This design was run with a modified .lib file in place of the original IHP SG13G2 PDK's. Gate delays, capacitances and power were changed (see the excerpt below), so these are not the results of the original IHP SG13G2. The PDK's .lef, .gds and wire RC files are unchanged.

### config.mk
export PLATFORM = ihp-sg13g2
export DESIGN_NAME = io_bank_arbiter_flat
export DESIGN_NICKNAME = d
export VERILOG_FILES = /design/src/rtl/io_bank_arbiter_if.sv /design/src/rtl/io_bank_arbiter.sv /design/src/flat_wrapper.sv
export SDC_FILE = /design/constraint.sdc
export NUM_CORES = 1
export LEC_CHECK = 0
export ABC_AREA = 1
export BUFFER_PORTS_ARGS = -buffer_cell sg13g2_buf_2
export CAP_MARGIN = 20
export CORE_MARGIN = 18
export CORE_UTILIZATION = 40
export CTS_CLUSTER_DIAMETER = 80
export DETAILED_ROUTE_END_ITERATION = 8
export LIB_FILES = /design/modified/sg13g2_stdcell_typ_1p20V_25C.lib
export PLACE_DENSITY = 0.74
export SLEW_MARGIN = 30
export SYNTH_ARGS = -nofsm -noshare
export SYNTH_HDL_FRONTEND = slang
export SYNTH_SLANG_ARGS = --single-unit
### constraint.sdc
create_clock -name i_clk -period 1.9 [get_ports i_clk]
set_input_delay 0.19 -clock i_clk [delete_from_list [all_inputs] [get_ports i_clk]]
set_output_delay 0.19 -clock i_clk [all_outputs]
set_load 0.05 [all_outputs]
### src/rtl/io_bank_arbiter_if.sv
// rtl/io_bank_arbiter_if.sv - requester and bank signal bundle for io_bank_arbiter
interface io_bank_arbiter_if #(
    parameter int ADDR_W = 6,
    parameter int DATA_W = 32
);
    logic              i_req0;
    logic [ADDR_W-1:0] i_addr0;
    logic              i_we0;
    logic [DATA_W-1:0] i_wdata0;
    logic [2:0]        i_funct0;
    logic              i_req1;
    logic [ADDR_W-1:0] i_addr1;
    logic              i_we1;
    logic [DATA_W-1:0] i_wdata1;
    logic [2:0]        i_funct1;
    logic              o_ack0;
    logic              o_ack1;
    logic              o_err0;
    logic              o_err1;
    logic [DATA_W-1:0] o_rdata;
    logic              o_bank_en;
    logic              o_bank_we;
    logic [ADDR_W-1:0] o_bank_addr;
    logic [DATA_W-1:0] o_bank_wdata;
    logic [2:0]        o_bank_funct;
    logic [DATA_W-1:0] i_bank_rdata;

    // Arbiter side
    modport slave (
        input  i_req0, i_addr0, i_we0, i_wdata0, i_funct0,
        input  i_req1, i_addr1, i_we1, i_wdata1, i_funct1,
        output o_ack0, o_ack1, o_err0, o_err1, o_rdata,
        output o_bank_en, o_bank_we, o_bank_addr, o_bank_wdata, o_bank_funct,
        input  i_bank_rdata
    );

    // Requesters and bank side
    modport master (
        output i_req0, i_addr0, i_we0, i_wdata0, i_funct0,
        output i_req1, i_addr1, i_we1, i_wdata1, i_funct1,
        input  o_ack0, o_ack1, o_err0, o_err1, o_rdata,
        input  o_bank_en, o_bank_we, o_bank_addr, o_bank_wdata, o_bank_funct,
        output i_bank_rdata
    );
endinterface

### src/rtl/io_bank_arbiter.sv
// rtl/io_bank_arbiter.sv - two-port round-robin arbiter and sequencer for the output peripheral bank
module io_bank_arbiter #(
    parameter int ADDR_W = 6,
    parameter int DATA_W = 32
) (
    input  logic            i_clk,
    input  logic            i_rst,
    io_bank_arbiter_if.slave bus
);
    typedef enum logic [1:0] {
        IDLE   = 2'd0,
        ACCESS = 2'd1,
        DONE   = 2'd2
    } state_t;

    localparam logic [ADDR_W:0] BANK_SIZE = {1'b1, {ADDR_W{1'b0}}};

    state_t            state;
    state_t            state_nxt;

    logic [ADDR_W-1:0] lat_addr;
    logic              lat_we;
    logic [DATA_W-1:0] lat_wdata;
    logic [2:0]        lat_funct;
    logic              lat_id;
    logic              last_win;
    logic [DATA_W-1:0] rdata_q;

    logic              grant_any;
    logic              grant_id;
    logic [ADDR_W:0]   acc_size;
    logic [ADDR_W:0]   acc_end;
    logic              funct_ok;
    logic              legal;

    logic              bank_en;
    logic              ack0;
    logic              ack1;
    logic              err0;
    logic              err1;

    // Winner selection: a lone request wins; on a tie the port that lost last time wins
    always_comb begin
        grant_any = bus.i_req0 | bus.i_req1;
        grant_id  = bus.i_req1 & (~bus.i_req0 | ~last_win);
    end

    // Access size and bounds check on the latched payload, one extra bit so no wrap-around
    always_comb begin
        acc_size = '0;
        funct_ok = 1'b1;
        case (lat_funct)
            3'd0, 3'd4: acc_size = {{ADDR_W{1'b0}}, 1'b1};
            3'd1, 3'd5: acc_size = {{(ADDR_W-1){1'b0}}, 2'b10};
            3'd2:       acc_size = {{(ADDR_W-2){1'b0}}, 3'b100};
            default:    funct_ok = 1'b0;
        endcase
        acc_end = {1'b0, lat_addr} + acc_size;
        legal   = funct_ok && (acc_end <= BANK_SIZE);
    end

    // State register
    always_ff @(posedge i_clk or posedge i_rst) begin
        if (i_rst) begin
            state <= IDLE;
        end else begin
            state <= state_nxt;
        end
    end

    // Next state and per-state strobes
    always_comb begin
        state_nxt = state;
        bank_en   = 1'b0;
        ack0      = 1'b0;
        ack1      = 1'b0;
        err0      = 1'b0;
        err1      = 1'b0;
        case (state)
            IDLE: begin
                if (grant_any) begin
                    state_nxt = ACCESS;
                end
            end
            ACCESS: begin
                bank_en   = legal;
                state_nxt = DONE;
            end
            DONE: begin
                ack0      = ~lat_id;
                ack1      = lat_id;
                err0      = ~lat_id & ~legal;
                err1      = lat_id & ~legal;
                state_nxt = IDLE;
            end
            default: state_nxt = IDLE;
        endcase
    end

    // Latch the winning transaction when leaving IDLE
    always_ff @(posedge i_clk or posedge i_rst) begin
        if (i_rst) begin
            lat_addr  <= '0;
            lat_we    <= 1'b0;
            lat_wdata <= '0;
            lat_funct <= '0;
            lat_id    <= 1'b0;
        end else if (state == IDLE && grant_any) begin
            lat_id    <= grant_id;
            lat_addr  <= grant_id ? bus.i_addr1  : bus.i_addr0;
            lat_we    <= grant_id ? bus.i_we1    : bus.i_we0;
            lat_wdata <= grant_id ? bus.i_wdata1 : bus.i_wdata0;
            lat_funct <= grant_id ? bus.i_funct1 : bus.i_funct0;
        end
    end

    // Capture load data at the end of ACCESS; stores and rejected accesses return zero
    always_ff @(posedge i_clk or posedge i_rst) begin
        if (i_rst) begin
            rdata_q <= '0;
        end else if (state == ACCESS) begin
            rdata_q <= (legal && !lat_we) ? bus.i_bank_rdata : '0;
        end
    end

    // Round-robin pointer remembers the last completed winner; reset favours port 0
    always_ff @(posedge i_clk or posedge i_rst) begin
        if (i_rst) begin
            last_win <= 1'b1;
        end else if (state == DONE) begin
            last_win <= lat_id;
        end
    end

    assign bus.o_ack0        = ack0;
    assign bus.o_ack1        = ack1;
    assign bus.o_err0        = err0;
    assign bus.o_err1        = err1;
    assign bus.o_rdata       = rdata_q;
    assign bus.o_bank_en     = bank_en;
    assign bus.o_bank_we     = lat_we & bank_en;
    assign bus.o_bank_addr   = lat_addr;
    assign bus.o_bank_wdata  = lat_wdata;
    assign bus.o_bank_funct  = lat_funct;
endmodule

### src/flat_wrapper.sv
// flat-port wrapper written by rule: the top's interface ports become plain ports
module io_bank_arbiter_flat 
#(
    parameter int ADDR_W = 6,
    parameter int DATA_W = 32
)
  (i_clk, i_rst, bus_i_req0, bus_i_addr0, bus_i_we0, bus_i_wdata0, bus_i_funct0, bus_i_req1, bus_i_addr1, bus_i_we1, bus_i_wdata1, bus_i_funct1, bus_o_ack0, bus_o_ack1, bus_o_err0, bus_o_err1, bus_o_rdata, bus_o_bank_en, bus_o_bank_we, bus_o_bank_addr, bus_o_bank_wdata, bus_o_bank_funct, bus_i_bank_rdata);
  io_bank_arbiter_if #(.ADDR_W(ADDR_W), .DATA_W(DATA_W)) bus_i ();
  input  logic i_clk;
  input  logic i_rst;
  input wire logic [$bits(bus_i.i_req0)-1:0] bus_i_req0;
  input wire logic [$bits(bus_i.i_addr0)-1:0] bus_i_addr0;
  input wire logic [$bits(bus_i.i_we0)-1:0] bus_i_we0;
  input wire logic [$bits(bus_i.i_wdata0)-1:0] bus_i_wdata0;
  input wire logic [$bits(bus_i.i_funct0)-1:0] bus_i_funct0;
  input wire logic [$bits(bus_i.i_req1)-1:0] bus_i_req1;
  input wire logic [$bits(bus_i.i_addr1)-1:0] bus_i_addr1;
  input wire logic [$bits(bus_i.i_we1)-1:0] bus_i_we1;
  input wire logic [$bits(bus_i.i_wdata1)-1:0] bus_i_wdata1;
  input wire logic [$bits(bus_i.i_funct1)-1:0] bus_i_funct1;
  output wire logic [$bits(bus_i.o_ack0)-1:0] bus_o_ack0;
  output wire logic [$bits(bus_i.o_ack1)-1:0] bus_o_ack1;
  output wire logic [$bits(bus_i.o_err0)-1:0] bus_o_err0;
  output wire logic [$bits(bus_i.o_err1)-1:0] bus_o_err1;
  output wire logic [$bits(bus_i.o_rdata)-1:0] bus_o_rdata;
  output wire logic [$bits(bus_i.o_bank_en)-1:0] bus_o_bank_en;
  output wire logic [$bits(bus_i.o_bank_we)-1:0] bus_o_bank_we;
  output wire logic [$bits(bus_i.o_bank_addr)-1:0] bus_o_bank_addr;
  output wire logic [$bits(bus_i.o_bank_wdata)-1:0] bus_o_bank_wdata;
  output wire logic [$bits(bus_i.o_bank_funct)-1:0] bus_o_bank_funct;
  input wire logic [$bits(bus_i.i_bank_rdata)-1:0] bus_i_bank_rdata;
  assign bus_i.i_req0 = bus_i_req0;
  assign bus_i.i_addr0 = bus_i_addr0;
  assign bus_i.i_we0 = bus_i_we0;
  assign bus_i.i_wdata0 = bus_i_wdata0;
  assign bus_i.i_funct0 = bus_i_funct0;
  assign bus_i.i_req1 = bus_i_req1;
  assign bus_i.i_addr1 = bus_i_addr1;
  assign bus_i.i_we1 = bus_i_we1;
  assign bus_i.i_wdata1 = bus_i_wdata1;
  assign bus_i.i_funct1 = bus_i_funct1;
  assign bus_o_ack0 = bus_i.o_ack0;
  assign bus_o_ack1 = bus_i.o_ack1;
  assign bus_o_err0 = bus_i.o_err0;
  assign bus_o_err1 = bus_i.o_err1;
  assign bus_o_rdata = bus_i.o_rdata;
  assign bus_o_bank_en = bus_i.o_bank_en;
  assign bus_o_bank_we = bus_i.o_bank_we;
  assign bus_o_bank_addr = bus_i.o_bank_addr;
  assign bus_o_bank_wdata = bus_i.o_bank_wdata;
  assign bus_o_bank_funct = bus_i.o_bank_funct;
  assign bus_i.i_bank_rdata = bus_i_bank_rdata;
  io_bank_arbiter #(.ADDR_W(ADDR_W), .DATA_W(DATA_W)) u_core (.i_clk(i_clk), .i_rst(i_rst), .bus(bus_i));
endmodule
### ihp-sg13g2_excerpts/config.mk
# Excerpt of ihp-sg13g2/config.mk
# The design's config.mk overrides what is set with ?=.
export DONT_USE_CELLS += \
sg13g2_lgcp_1 \
sg13g2_sighold \
sg13g2_slgcp_1 \
sg13g2_dfrbp_2
export MIN_ROUTING_LAYER    ?= Metal2
export MAX_ROUTING_LAYER    ?= Metal5
### ihp-sg13g2_excerpts/tech.lef
# Excerpt of ihp-sg13g2/lef/sg13g2_tech.lef
LAYER Metal2
  TYPE ROUTING ;
  DIRECTION VERTICAL ;
  PITCH 0.48 ;
  WIDTH 0.20 ;
END Metal2
LAYER Metal3
  TYPE ROUTING ;
  DIRECTION HORIZONTAL ;
  PITCH 0.42 ;
  WIDTH 0.20 ;
END Metal3
LAYER Metal4
  TYPE ROUTING ;
  DIRECTION VERTICAL ;
  PITCH 0.48 ;
  WIDTH 0.20 ;
END Metal4
LAYER Metal5
  TYPE ROUTING ;
  DIRECTION HORIZONTAL ;
  PITCH 0.42 ;
  WIDTH 0.20 ;
END Metal5
# Excerpt of ihp-sg13g2/lef/sg13g2_stdcell.lef
SITE CoreSite
  CLASS CORE ;
  SIZE 0.48 BY 3.78 ;
END CoreSite
### ihp-sg13g2_excerpts/setRC.tcl
# Excerpt of ihp-sg13g2/setRC.tcl
# Resistance in kohm and capacitance in pF, per um of wire. Final timing uses extracted values instead.
set_layer_rc -layer Metal2 -resistance 2.53519E-03 -capacitance 1.69121E-04
set_layer_rc -layer Metal3 -resistance 1.54329E-03 -capacitance 1.82832E-04
set_layer_rc -layer Metal4 -resistance 6.31424E-04 -capacitance 1.66454E-04
set_layer_rc -layer Metal5 -resistance 6.84051E-04 -capacitance 8.57431E-05
set_wire_rc -signal -resistance 2.07259E-03 -capacitance 1.73072E-04
set_wire_rc -clock -resistance 2.48603E-03 -capacitance 1.44812E-04
### ihp-sg13g2_excerpts/modified/cells.lib
/* Modified .lib (not the original IHP SG13G2 values) */
/* An excerpt, not the whole library; the values are the modified ones that the flow read. It holds,
   for a selection of cell families, the type with the most instances after synthesis of the first
   run. Some cells of the worst setup path after synthesis of the first run are included. Some of
   that path's arcs have their delay table, with only the index points near the path's slews and
   loads. Further tables are examples, with their first few index points only. Everything else is
   left out. */
/* /design/modified/sg13g2_stdcell_typ_1p20V_25C.lib (modified) */
library (sg13g2_stdcell_typ_1p20V_25C) {
  delay_model : table_lookup;
  capacitive_load_unit (1,pf);
  leakage_power_unit : "1pW";
  time_unit : "1ns";
  voltage_unit : "1V";
  nom_voltage : 1.2;
  power_lut_template (POWER_7x7ds1) {
    variable_1 : input_transition_time;
    variable_2 : total_output_net_capacitance;
  }
  lu_table_template (TIMING_DELAY_7x7ds1) {
    variable_1 : input_net_transition;
    variable_2 : total_output_net_capacitance;
  }
  power_lut_template (passive_POWER_7x1ds1) {
    variable_1 : input_transition_time;
  }
  cell (sg13g2_a21oi_1) {
    area : 9.072;
    cell_leakage_power : 127.069;
    pin (Y) {
      direction : "output";
      function : "!((A1*A2)+B1)";
      max_capacitance : 0.3;
      timing () {
        related_pin : "A1";
        timing_sense : negative_unate;
        timing_type : combinational;
        cell_rise (TIMING_DELAY_7x7ds1) {
          index_1 ("0.0186, 0.0966");
          index_2 ("0.001, 0.0234, 0.039");
          values ( \
            "0.0333062, 0.126879, 0.190803", \
            "0.0515799, 0.149925, 0.214149" \
          );
        }
      }
      internal_power () {
        related_pin : "B1";
        rise_power (POWER_7x7ds1) {
          index_1 ("0.0186, 0.0966");
          index_2 ("0.001, 0.0234, 0.039");
          values ( \
            "0.00246935, 0.00296204, 0.00291659", \
            "0.0024039, 0.00268801, 0.0027409" \
          );
        }
      }
    }
    pin (A1) {
      direction : "input";
      capacitance : 0.00316462;
    }
    pin (A2) {
      direction : "input";
      capacitance : 0.00320196;
    }
    pin (B1) {
      direction : "input";
      capacitance : 0.0030222;
    }
  }
  cell (sg13g2_and2_1) {
    area : 9.072;
    cell_leakage_power : 162.38;
    pin (X) {
      direction : "output";
      function : "(A*B)";
      max_capacitance : 0.3;
      timing () {
        related_pin : "B";
        timing_sense : positive_unate;
        timing_type : combinational;
        cell_rise (TIMING_DELAY_7x7ds1) {
          index_1 ("0.0186, 0.0966, 0.174, 0.3294");
          index_2 ("0.001, 0.0234");
          values ( \
            "0.0403927, 0.079633", \
            "0.0580157, 0.097706", \
            "0.0700302, 0.110403", \
            "0.0873605, 0.129172" \
          );
        }
      }
    }
    pin (A) {
      direction : "input";
      capacitance : 0.00292394;
    }
    pin (B) {
      direction : "input";
      capacitance : 0.00291654;
    }
  }
  cell (sg13g2_buf_2) {
    area : 9.072;
    cell_leakage_power : 139.79;
    pin (X) {
      direction : "output";
      function : "A";
      max_capacitance : 0.6;
      timing () {
        related_pin : "A";
        timing_sense : positive_unate;
        timing_type : combinational;
        cell_fall (TIMING_DELAY_7x7ds1) {
          index_1 ("0.0186, 0.0966");
          index_2 ("0.001, 0.0468, 0.078");
          values ( \
            "0.0573848, 0.115214, 0.148244", \
            "0.091489, 0.15054, 0.18365" \
          );
        }
      }
    }
    pin (A) {
      direction : "input";
      capacitance : 0.00275022;
    }
  }
  cell (sg13g2_dfrbpq_1) {
    area : 48.9888;
    cell_leakage_power : 510.516;
    pin (Q) {
      direction : "output";
      function : "IQ";
      max_capacitance : 0.3;
      timing () {
        related_pin : "CLK";
        timing_sense : non_unate;
        timing_type : rising_edge;
        cell_rise (TIMING_DELAY_7x7ds1) {
          index_1 ("0.0186, 0.0966");
          index_2 ("0.039, 0.0648");
          values ( \
            "0.254277, 0.323272", \
            "0.291009, 0.35966" \
          );
        }
      }
    }
    pin (CLK) {
      direction : "input";
      capacitance : 0.00360058;
      internal_power () {
        rise_power (passive_POWER_7x1ds1) {
          index_1 ("0.0186, 0.0966, 0.174");
          values ( \
            "0.00762229, 0.00735574, 0.00737396" \
          );
        }
      }
    }
    pin (D) {
      direction : "input";
      capacitance : 0.00184551;
    }
    pin (RESET_B) {
      direction : "input";
      capacitance : 0.00661266;
    }
    ff (IQ,IQN) {
      clear : "RESET_B'";
      clocked_on : "CLK";
      next_state : "D";
    }
  }
  cell (sg13g2_inv_1) {
    area : 5.4432;
    cell_leakage_power : 59.853;
    pin (Y) {
      direction : "output";
      function : "!(A)";
      max_capacitance : 0.3;
      timing () {
        related_pin : "A";
        timing_sense : negative_unate;
        timing_type : combinational;
        cell_rise (TIMING_DELAY_7x7ds1) {
          index_1 ("0.0186, 0.0966");
          index_2 ("0.001, 0.0234, 0.039");
          values ( \
            "0.0119275, 0.0492402, 0.0743195", \
            "0.0231034, 0.0738798, 0.0999584" \
          );
        }
      }
    }
    pin (A) {
      direction : "input";
      capacitance : 0.00329757;
    }
  }
  cell (sg13g2_nand2_1) {
    area : 7.2576;
    cell_leakage_power : 63.3716;
    pin (Y) {
      direction : "output";
      function : "!(A*B)";
      max_capacitance : 0.3;
      internal_power () {
        related_pin : "B";
        rise_power (POWER_7x7ds1) {
          index_1 ("0.0186, 0.0966");
          index_2 ("0.001, 0.0234, 0.039");
          values ( \
            "0.00178388, 0.0019188, 0.00189623", \
            "0.00164437, 0.00179431, 0.00179907" \
          );
        }
      }
    }
    pin (A) {
      direction : "input";
      capacitance : 0.00320338;
    }
    pin (B) {
      direction : "input";
      capacitance : 0.00330571;
    }
  }
  cell (sg13g2_nand3_1) {
    area : 9.072;
    pin (Y) {
      direction : "output";
      function : "!(A*B*C)";
      max_capacitance : 0.3;
      timing () {
        related_pin : "A";
        timing_sense : negative_unate;
        timing_type : combinational;
        cell_fall (TIMING_DELAY_7x7ds1) {
          index_1 ("0.0186, 0.0966, 0.174");
          index_2 ("0.001, 0.0234, 0.039");
          values ( \
            "0.0294328, 0.120763, 0.183115", \
            "0.0465118, 0.145444, 0.208152", \
            "0.0573742, 0.16906, 0.233009" \
          );
        }
      }
    }
    pin (A) {
      direction : "input";
      capacitance : 0.00319654;
    }
    pin (B) {
      direction : "input";
      capacitance : 0.00334053;
    }
    pin (C) {
      direction : "input";
      capacitance : 0.00330688;
    }
  }
  cell (sg13g2_nor2_1) {
    area : 7.2576;
    pin (Y) {
      direction : "output";
      function : "!(A+B)";
      max_capacitance : 0.3;
      timing () {
        related_pin : "B";
        timing_sense : negative_unate;
        timing_type : combinational;
        cell_rise (TIMING_DELAY_7x7ds1) {
          index_1 ("0.0186, 0.0966");
          index_2 ("0.039, 0.0648, 0.108");
          values ( \
            "0.260557, 0.410245, 0.660982", \
            "0.296315, 0.44658, 0.697739" \
          );
        }
      }
    }
    pin (A) {
      direction : "input";
      capacitance : 0.00392248;
    }
    pin (B) {
      direction : "input";
      capacitance : 0.00376559;
    }
  }
  cell (sg13g2_nor2_2) {
    area : 10.8864;
    cell_leakage_power : 145.958;
    pin (Y) {
      direction : "output";
      function : "!(A+B)";
      max_capacitance : 0.3;
    }
    pin (A) {
      direction : "input";
      capacitance : 0.00748628;
    }
    pin (B) {
      direction : "input";
      capacitance : 0.00722957;
    }
  }
  cell (sg13g2_o21ai_1) {
    area : 9.072;
    cell_leakage_power : 107.644;
    pin (Y) {
      direction : "output";
      function : "!((A1+A2)*B1)";
      max_capacitance : 0.3;
      timing () {
        related_pin : "A1";
        timing_sense : negative_unate;
        timing_type : combinational;
        cell_rise (TIMING_DELAY_7x7ds1) {
          index_1 ("0.0186, 0.0966, 0.174");
          index_2 ("0.001, 0.0234");
          values ( \
            "0.0661731, 0.221391", \
            "0.0943948, 0.253472", \
            "0.112745, 0.280927" \
          );
        }
      }
    }
    pin (A1) {
      direction : "input";
      capacitance : 0.00343898;
    }
    pin (A2) {
      direction : "input";
      capacitance : 0.00340741;
    }
    pin (B1) {
      direction : "input";
      capacitance : 0.00327382;
    }
  }
}
Results with the modified .lib:
### The excerpt's cells in the synthesized netlist of the first run

Instances and area:

| library cell | count | total area (sq um) |
|---|---|---|
| nand2_1 | 147 | 1066.9 |
| a21oi_1 | 85 | 771.1 |
| dfrbpq_1 | 78 | 3821.1 |
| inv_1 | 43 | 234.1 |
| nor2_2 | 40 | 435.5 |
| buf_2 | 15 | 136.1 |
| nor2_1 | 5 | 36.3 |
| and2_1 | 4 | 36.3 |
| o21ai_1 | 3 | 27.2 |
| nand3_1 | 2 | 18.1 |
| types not in the excerpt (9) | 58 | 874.5 |
| total | 480 | 7457.2 |

### Worst setup path after synthesis of the first run, arc by arc

Ideal clock, no wire load.

| launch | value |
|---|---|
| kind | flip-flop to output port |
| launch clock arrival | 0.0000 ns |

Arc by arc:

| library cell | timing arc | edges | input transition (ns) | output load (pF) | cell delay (ns) | output arrival (ns) |
|---|---|---|---|---|---|---|
| dfrbpq_1 | CLK -> Q | rise -> rise | 0.0000 | 0.0604 | 0.3028 | 0.3028 |
| and2_1 | B -> X | rise -> rise | 0.2414 | 0.0030 | 0.0812 | 0.3840 |
| and2_1 | B -> X | rise -> rise | 0.0196 | 0.0032 | 0.0445 | 0.4285 |
| nand3_1 | A -> Y | rise -> fall | 0.0156 | 0.0027 | 0.0357 | 0.4642 |
| buf_2 | A -> X | fall -> fall | 0.0320 | 0.0204 | 0.0878 | 0.5521 |
| and2_1 | A -> X | fall -> fall | 0.0415 | 0.0136 | 0.0559 | 0.6080 |
| nor2_1 | B -> Y | fall -> rise | 0.0299 | 0.0500 | 0.3296 | 0.9376 |

| end of the path | value |
|---|---|
| data arrival time | 0.9376 ns |
| required time | 1.7100 ns |
| slack | 0.7724 ns |

Results with the modified .lib:
==> impl_metrics.json, run 1 <==
{
  "cts_tree": "built",
  "routed-wl-metal4_um": 253,
  "drt_iter0_markers": 203,
  "place_inst": 700,
  "dieWidth_um": 173,
  "layout.cells.non_filler": 745,
  "drive_gt1_frac": 0.356,
  "hold_viol_final": 0,
  "fanout_violations": 1,
  "ctsResizeCount": 0,
  "share_comb_of_total_power": 0.491,
  "vias_per_cell": 5.47,
  "period_minus_slack_ns": 1.43,
  "rows": 35,
  "syn-num-nets": 600,
  "p_per_area_nw_per_um2": 724,
  "ys_ff_latch": 78,
  "clock-sinks": 78,
  "worst_slew_pin_slew_ns": 0.464,
  "antennaDiodeCount": 0,
  "critPathRequiredTime_ns": 1.71,
  "drv_cap": 0,
  "vias": 4073,
  "grt_max_degree": 17,
  "synthDistinctLibCells": 19,
  "status": "complete, but fails checks",
  "tns_ns": 0,
  "clkSlewWorstSetupHoldPaths_ns": 0.03,
  "dieArea_um2": 29800,
  "maxSlewViolCount": 0,
  "worst-setup-path-type": "reg2out",
  "start_util": 0.415,
  "max_freq_ghz": 0.698,
  "grt_pass1_vias": 4264,
  "synthToLayoutAreaGrowth_pct": 33.0,
  "ys_warn_count": 1,
  "path_max_fanout": 8,
  "fill_cells": 1014,
  "finalWirelength_um": 19300,
  "start_kind": "flop",
  "nets": 865,
  "synth.top_cell.area_share": 0.512,
  "port_buffers": 198,
  "violations": "fanout limit",
  "seq_area_frac_synth": 0.512,
  "h-tree-depth": 4,
  "maxSlewHeadroom": 0.815,
  "ir_drop_mv": 13.2,
  "synth_ff_type": "dfrbpq_1",
  "skew_ns": 0.00339,
  "seqPwrFrac": 0.378,
  "grt_pass1_wl_um": 28100,
  "synthTopCellsByCount": "nand2_1 (147), a21oi_1 (85), dfrbpq_1 (78)",
  "gr-total-overflow": 0,
  "yosys.area.top_type": "dfrbpq_1",
  "arrival_ns": 1.24,
  "setup_viol": 0,
  "clkPwrFrac": 0.131,
  "wl_metal3_um": 9530,
  "gp_congestion": 0.613,
  "synth_cells": 480,
  "fp.coreArea_um2": 18000,
  "p_sw_frac": 0.496,
  "die_height_um": 173,
  "clockBufferDepth": 2,
  "root_buffer": "buf_4",
  "well_tap_count": 0,
  "avgSynthCellArea_um2": 15.5,
  "ios": 199,
  "rsz0062_at_grt": "false",
  "p_int_uw": 3620,
  "cts_hold_buf": 1,
  "postCtsSetupBuffers": 0,
  "post-route-period-util": 0.755,
  "synthTopCellsByArea": "dfrbpq_1 (51%), nand2_1 (14%), a21oi_1 (10%), nor2_2 (5.8%), nand4_1 (4.7%)",
  "dpl_worst_slack_ns": 0.570,
  "wl_per_cell_um": 25.9,
  "route.detailed.drc": 0,
  "hp-class": "in2reg",
  "numCtsBuffers": 17,
  "gr-usage-all-layers": 0.0843,
  "layout_setup_ws_ns": 0.466,
  "syn_area_um2": 7460,
  "worst_setup_path_end_kind": "output pin",
  "final_antenna_net_count": 0,
  "dr.pass1.iters": 4,
  "antenna_found_initial": 0,
  "clk_latency_ns": 0.32,
  "yosysMostFrequentCell": "nand2_1",
  "power.leakage_uw": 0.533,
  "place_hpwl_um": 15600,
  "drt-metal2-wl_um": 9490,
  "p_switching_uw": 3560
}
per-layer routing:
metal | GRT usage | vias up | part of all wire
Metal5 | 0 | - | 0.0017
Metal4 | 0 | 6 | 0.013
Metal3 | 0.150 | 79 | 0.49
Metal2 | 0.190 | 1855 | 0.49
Metal1 | - | 2133 | -
stage by stage:
stage	cell area [um2]	hold slack, ns	power [uW]	util
floorplan	7460	0.235	5460	-
global placement	9070	0.246	6150	0.505
detailed placement	9070	0.249	6240	0.505
CTS	9510	0.00203	7210	0.529
global route	9920	0.000194	7630	0.552
finish	9920	0.0228	7180	0.552
path summary, 6_finish.rpt:
check,end,slack [ns],from,depth (start not counted)
max reg2reg,u_core.bus.o_rdata[31]$_DFFE_PP0P_,0.66,u_core.bus.o_bank_funct[0]$_DFFE_PP0P_,5
max in group asynchronous,u_core.bus.o_bank_wdata[28]$_DFFE_PP0P_,1.18,i_rst,4
min reg2reg,u_core.bus.o_rdata[8]$_DFFE_PP0P_,0.26,u_core.bus.o_rdata[8]$_DFFE_PP0P_,2
max,bus_o_bank_we,0.47,u_core.bus.o_bank_funct[0]$_DFFE_PP0P_,5
min,u_core.bus.o_bank_wdata[27]$_DFFE_PP0P_,0.02,bus_i_wdata1[27],3
min in group asynchronous,u_core.bus.o_rdata[31]$_DFFE_PP0P_,0.14,i_rst,2
cell usage in the layout, fill, tap and decap left out:
cell,n
o21ai_1,3
nor2_1,5
dfrbpq_1,78
and2_1,4
a21oi_1,85
inv_8,1
nand2_2,1
buf_1,53
buf_8,16
buf_2,202
dlygate4sd3_1,26
nand2b_1,2
inv_2,2
nand3_1,2
nand2_1,147
nand4_1,32
nor2_2,40
inv_1,43
buf_4,3
state kept, by name, indices dropped and copies added (netlist names):
register / flops
u_core.lat_id: 1
u_core.lat_we: 1
u_core.bus.o_bank_funct: 3
u_core.bus.o_rdata: 32
u_core.last_win: 1
u_core.bus.o_bank_addr: 6
u_core.bus.o_bank_wdata: 32
u_core.state: 2
final cells by class:
type	count	area [um2]	area share
flip-flops and latches	78	3820	0.385
multi-input cells	321	2770	0.279
repair buffers	281	2640	0.266
inverters	46	267	0.0269
clock buffers	19	421	0.0424
power by group through the flow:
stage               sequential [uW]  combinational (uW)  clock, uW
floorplan                      3860                1590          0
global placement               2720                3440          0
detailed placement             2730                3510          0
CTS                            2720                3520        970
global route                   2790                3800       1040
finish                         2720                3520        941
logic make-up (layout without fill, tap and decap cells):
family,count (synthesis),after routing,synth area share
AND/OR/NAND/NOR,233,233,0.264
AO/OA/AOI/OAI,88,88,0.107
buffers and inverters,81,346,0.116
flip-flops,78,78,0.512
worst max-delay path, cell delays in order, from the launching register on:
cell      delay, ns
dfrbpq_1       0.20
o21ai_1        0.39
and2_1         0.13
nand3_1        0.06
inv_1          0.02
buf_2          0.13
No activity file was read; power rests on OpenSTA's default activity.
==> run 2: changes to the inputs <==
clock period = 1.45 ns   (was 1.9 ns; I/O delays follow)
Results with the modified .lib:
==> impl_metrics.json, run 2 (synthesis results as in run 1) <==
{
  "drt-metal2-wl_um": 10700,
  "status": "complete, but fails checks",
  "fanout_violations": 1,
  "crit_path_end": "u_core.bus.o_bank_wdata[8]$_DFFE_PP0P_",
  "h-tree-depth": 4,
  "top_layer_used": "Metal4",
  "tns_ns": 0,
  "maxSlewViolCount": 0,
  "reg2reg_depth": 9,
  "max_freq_ghz": 0.710,
  "dieWidth_um": 173,
  "reg2reg_slack_ns": 0.04,
  "total_power_uw": 10100,
  "finalWirelength_um": 21400,
  "synthToLayoutAreaGrowth_pct": 49.1,
  "clock-sinks": 78,
  "final_antenna_net_count": 0,
  "start_kind": "flop",
  "die_height_um": 173,
  "setup.worst_path.start": "u_core.state[0]$_DFFE_PP0P_",
  "worst-setup-path-type": "reg2reg",
  "fp.coreArea_um2": 18000,
  "mostFrequentLayoutCells": "buf_2 (203), nand2_1 (147), dlygate4sd3_1 (93), a21oi_1 (85), dfrbpq_1 (78)",
  "grt_pass1_vias": 4581,
  "p_per_area_nw_per_um2": 905,
  "post-route-period-util": 0.971,
  "drive_gt1_frac": 0.327,
  "rows": 35,
  "hold_viol_final": 0,
  "gr-total-overflow": 0,
  "numCtsBuffers": 17,
  "grt_max_degree": 17,
  "final_common_cell": "buf_2",
  "nets": 943,
  "gp_congestion": 0.622,
  "root_buffer": "buf_4",
  "antenna_found_initial": 0,
  "power.leakage_uw": 0.490,
  "cts_tree": "built",
  "timing.rr.start": "u_core.state[0]$_DFFE_PP0P_",
  "ir_drop_mv": 12.4,
  "critPathRequiredTime_ns": 1.65,
  "wl_metal3_um": 9770,
  "grt_pass1_wl_um": 31600,
  "dr.pass1.iters": 4,
  "timing.rr.end": "u_core.bus.o_bank_wdata[8]$_DFFE_PP0P_",
  "worst_setup_path_end_kind": "flop",
  "port_buffers": 198,
  "route.detailed.drc": 0,
  "setup_viol": 0,
  "vias_per_cell": 5.47,
  "ios": 199,
  "dieArea_um2": 29800,
  "start_util": 0.415,
  "clockBufferDepth": 2,
  "clkSlewWorstSetupHoldPaths_ns": 0.03,
  "well_tap_count": 0,
  "wl_per_cell_um": 26.0,
  "place_hpwl_um": 15700,
  "drv_cap": 0,
  "skew_ns": 0.00423,
  "violations": "fanout limit",
  "arrival_ns": 1.61,
  "drt_iter0_markers": 250,
  "hp-class": "in2reg",
  "antennaDiodeCount": 0,
  "worst_slew_pin_slew_ns": 0.271,
  "clk_latency_ns": 0.31,
  "routed-wl-metal4_um": 975,
  "path_max_fanout": 7,
  "vias": 4504,
  "gr-usage-all-layers": 0.0952,
  "period_minus_slack_ns": 1.41,
  "maxSlewHeadroom": 0.892
}
run 2: how the worst min path moves through the flow:
stage / startpoint / end / slack (ns) / cells past startpoint
after global routing: bus_i_funct0[2] / u_core.bus.o_bank_funct[2]$_DFFE_PP0P_ / 0.001 / 3
after global placement: u_core.bus.o_rdata[8]$_DFFE_PP0P_ / u_core.bus.o_rdata[8]$_DFFE_PP0P_ / 0.25 / 2
after detailed placement: u_core.bus.o_rdata[5]$_DFFE_PP0P_ / u_core.bus.o_rdata[5]$_DFFE_PP0P_ / 0.25 / 2
after floorplan: bus_i_addr1[0] / u_core.bus.o_bank_addr[0]$_DFFE_PP0P_ / 0.23 / 2
after CTS: bus_i_bank_rdata[16] / u_core.bus.o_rdata[16]$_DFFE_PP0P_ / 0.001 / 5
final: bus_i_funct0[2] / u_core.bus.o_bank_funct[2]$_DFFE_PP0P_ / 0.01 / 3
run 2: what timing repair did:
| item | 4_1_cts | 5_1_grt |
|---|---|---|
| hold endpoints to repair | 51 | 6 |
| hold buffers | 87 | 6 |
| setup buffers | 0 | 1 |
| endpoints found under the setup margin | 0 | 22 |
| resized for setup | 0 | 2 |
run 2: where the power goes:
part	internal, uW	switching (uW)
clock	589	632
sequential	3030	518
combinational	1610	3680
total	5230	4830
run 2: cell type report:
class	instances	area, um2
inverters	46	267
fillers	891	6850
flip-flops and latches	78	3820
repair buffers	359	3840
clock buffers	19	421
multi-input cells	321	2770
run 2: worst max-delay path: stages (launching register included):
cell	delay, ns
dfrbpq_1	0.20
nor2_2	0.09
o21ai_1	0.09
buf_4	0.11
inv_8	0.02
buf_4	0.11
buf_1	0.23
nor2_2	0.07
a21oi_1	0.05
dlygate4sd3_1	0.34
run 2: per-layer routing:
metal | global-route usage | up-vias
Metal1 | - | 2295
Metal2 | 0.234 | 2037
Metal3 | 0.154 | 172
Metal4 | 0.00199 | 0
Metal5 | 0 | -
run 2: stage by stage:
stage,setup slack [ns],cells,hold slack (ns),utilization,cell area (um2)
5_1_grt,-0.0282,823,0.00147,0.619,11100
3_5_place_dp,0.318,710,0.246,0.510,9160
6_report,0.0415,823,0.0122,0.619,11100
2_1_floorplan,0.0864,480,0.230,-,7460
3_3_place_gp,0.353,710,0.247,0.510,9160
4_1_cts,0.0182,816,0.00147,0.612,11000
==> run 3: changes to the inputs <==
CTS_BUF_LIST = sg13g2_buf_4   (was not set)
SLEW_MARGIN = 25   (was 30)
Results with the modified .lib:
==> impl_metrics.json, run 3 (synthesis results as in run 1) <==
{
  "multi_input_area_um2": 2770,
  "reg2reg_slack_ns": 0.34,
  "worst_slew_pin_slew_ns": 0.364,
  "maxSlewViolCount": 0,
  "fanout_violations": 1,
  "grt_pass1_vias": 4217,
  "crit_buf_inv": 1,
  "dpl_worst_slack_ns": 0.318,
  "tns_ns": 0,
  "p_per_area_nw_per_um2": 918,
  "crit_slowest_cell": "dfrbpq_1",
  "clkSlewWorstSetupHoldPaths_ns": 0.05,
  "place_inst": 710,
  "setup.worst_path.start": "u_core.bus.o_bank_addr[4]$_DFFE_PP0P_",
  "drive_gt1_frac": 0.350,
  "dr.pass1.iters": 4,
  "worst_setup_path_end_kind": "output pin",
  "gr-usage-all-layers": 0.0840,
  "post-route-period-util": 0.862,
  "path_max_fanout": 7,
  "dieWidth_um": 173,
  "worstPathCellList": "and2_1 -> and2_1 -> nand3_1 -> and2_1 -> nor2_1 -> buf_2",
  "clk_latency_ns": 0.27,
  "skew_ns": 0.00457,
  "ir_drop_mv": 10.2,
  "gp_congestion": 0.622,
  "well_tap_count": 0,
  "crit_path_end": "bus_o_err1",
  "numCtsBuffers": 17,
  "drt_iter0_markers": 184,
  "cp_common_cell": "and2_1",
  "ios": 199,
  "arrival_ns": 1.11,
  "wl_per_cell_um": 25.8,
  "cp.depth": 6,
  "route.detailed.drc": 0,
  "status": "complete, but fails checks",
  "fp.coreArea_um2": 18000,
  "violations": "fanout limit",
  "synthToLayoutAreaGrowth_pct": 33.1,
  "critPathRequiredTime_ns": 1.31,
  "max_stage_delay_ns": 0.22,
  "grt_max_degree": 17,
  "period_minus_slack_ns": 1.25,
  "post-route-util": 0.552,
  "place_hpwl_um": 15700,
  "max_freq_ghz": 0.800,
  "ctsResizeCount": 0,
  "dieArea_um2": 29800,
  "setup_viol": 0,
  "die_height_um": 173,
  "root_buffer": "buf_4",
  "drv_cap": 0,
  "fill_cells": 993,
  "regArea_um2": 3820,
  "worst_path_dominant_cell_family": "simple AND/OR/NAND/NOR gates",
  "antenna_found_initial": 0,
  "rows": 35,
  "timing.rr.end": "u_core.bus.o_bank_wdata[7]$_DFFE_PP0P_",
  "maxSlewHeadroom": 0.855,
  "clockBufferDepth": 2,
  "vias": 4130,
  "start_util": 0.415,
  "final_antenna_net_count": 0,
  "antennaDiodeCount": 0,
  "total_power_uw": 9110,
  "h-tree-depth": 4,
  "final_common_cell": "buf_2",
  "grt_pass1_wl_um": 28000,
  "finalWirelength_um": 19600,
  "worst-setup-path-type": "reg2out",
  "reg2reg_depth": 7,
  "port_buffers": 198,
  "gr-total-overflow": 0,
  "cts_tree": "built",
  "hold_viol_final": 0,
  "clock-sinks": 78,
  "timing.rr.start": "u_core.state[0]$_DFFE_PP0P_",
  "power.leakage_uw": 0.537,
  "layout.cells.non_filler": 759,
  "hp-class": "in2reg",
  "layout_setup_ws_ns": 0.200,
  "nets": 879,
  "mostFrequentLayoutCells": "buf_2 (201), nand2_1 (147), a21oi_1 (85), dfrbpq_1 (78), buf_1 (62)",
  "start_kind": "flop",
  "rsz0062_at_grt": "false",
  "vias_per_cell": 5.44
}
==> run 3: cell count changes in the layout (fill, tap and decap cells not counted), sizes merged <==
cell,previous run,this run
dlygate4sd3,93,30
buf,285,284
==> run 3: where the power goes <==
group	total (uW)	internal [uW]	switching [uW]
clock	867	320	547
combinational	4700	1150	3550
sequential	3550	3030	521
total	9110	4490	4620
==> run 3: repair_timing <==
action | in CTS | in global routing
hold buffers | 0 | 30
setup endpoints to repair | 0 | 0
setup buffers | 0 | 0
hold endpoints to repair | 0 | 30
==> run 3: worst min path at each step <==
stage | endpoint | cells past startpoint | slack [ns] | from
final | u_core.bus.o_bank_wdata[3]$_DFFE_PP0P_ | 3 | 0.03 | bus_i_wdata1[3]
after global routing | u_core.bus.o_bank_wdata[0]$_DFFE_PP0P_ | 3 | 0.00002 | bus_i_wdata1[0]
after CTS | u_core.bus.o_bank_wdata[27]$_DFFE_PP0P_ | 3 | 0.0002 | bus_i_wdata1[27]
after detailed placement | u_core.bus.o_rdata[5]$_DFFE_PP0P_ | 2 | 0.25 | u_core.bus.o_rdata[5]$_DFFE_PP0P_
after global placement | u_core.bus.o_rdata[8]$_DFFE_PP0P_ | 2 | 0.25 | u_core.bus.o_rdata[8]$_DFFE_PP0P_
after floorplan | u_core.bus.o_bank_addr[0]$_DFFE_PP0P_ | 2 | 0.23 | bus_i_addr1[0]
==> run 3: through the flow <==
stage | hold slack [ns] | area (um2)
2_1_floorplan | 0.230 | 7460
4_1_cts | 0.000178 | 9430
6_report | 0.0260 | 9920
3_5_place_dp | 0.246 | 9160
3_3_place_gp | 0.247 | 9160
5_1_grt | 0.0000207 | 9920
==> run 3: final cells by class <==
cell class                 count  share of cell area
sequential                    78               0.385
clock buffer                  19              0.0278
multi-input combinational    321               0.279
timing repair buffer         295               0.281
inverter                      46              0.0269
==> run 3: metal layers <==
layer / share of wire / up-vias / wire [um] / global-route usage
Metal5: 0.000051 / - / 1 / 0
Metal4: 0.028 / 2 / 544 / 0
Metal3: 0.49 / 100 / 9560 / 0.150
Metal2: 0.48 / 1859 / 9500 / 0.189
Metal1: - / 2169 / - / -
==> run 3: tightest hold or removal path, cell delays in order <==
cell	delay, ns
buf_2	0.05
nand2_1	0.02
a21oi_1	0.04
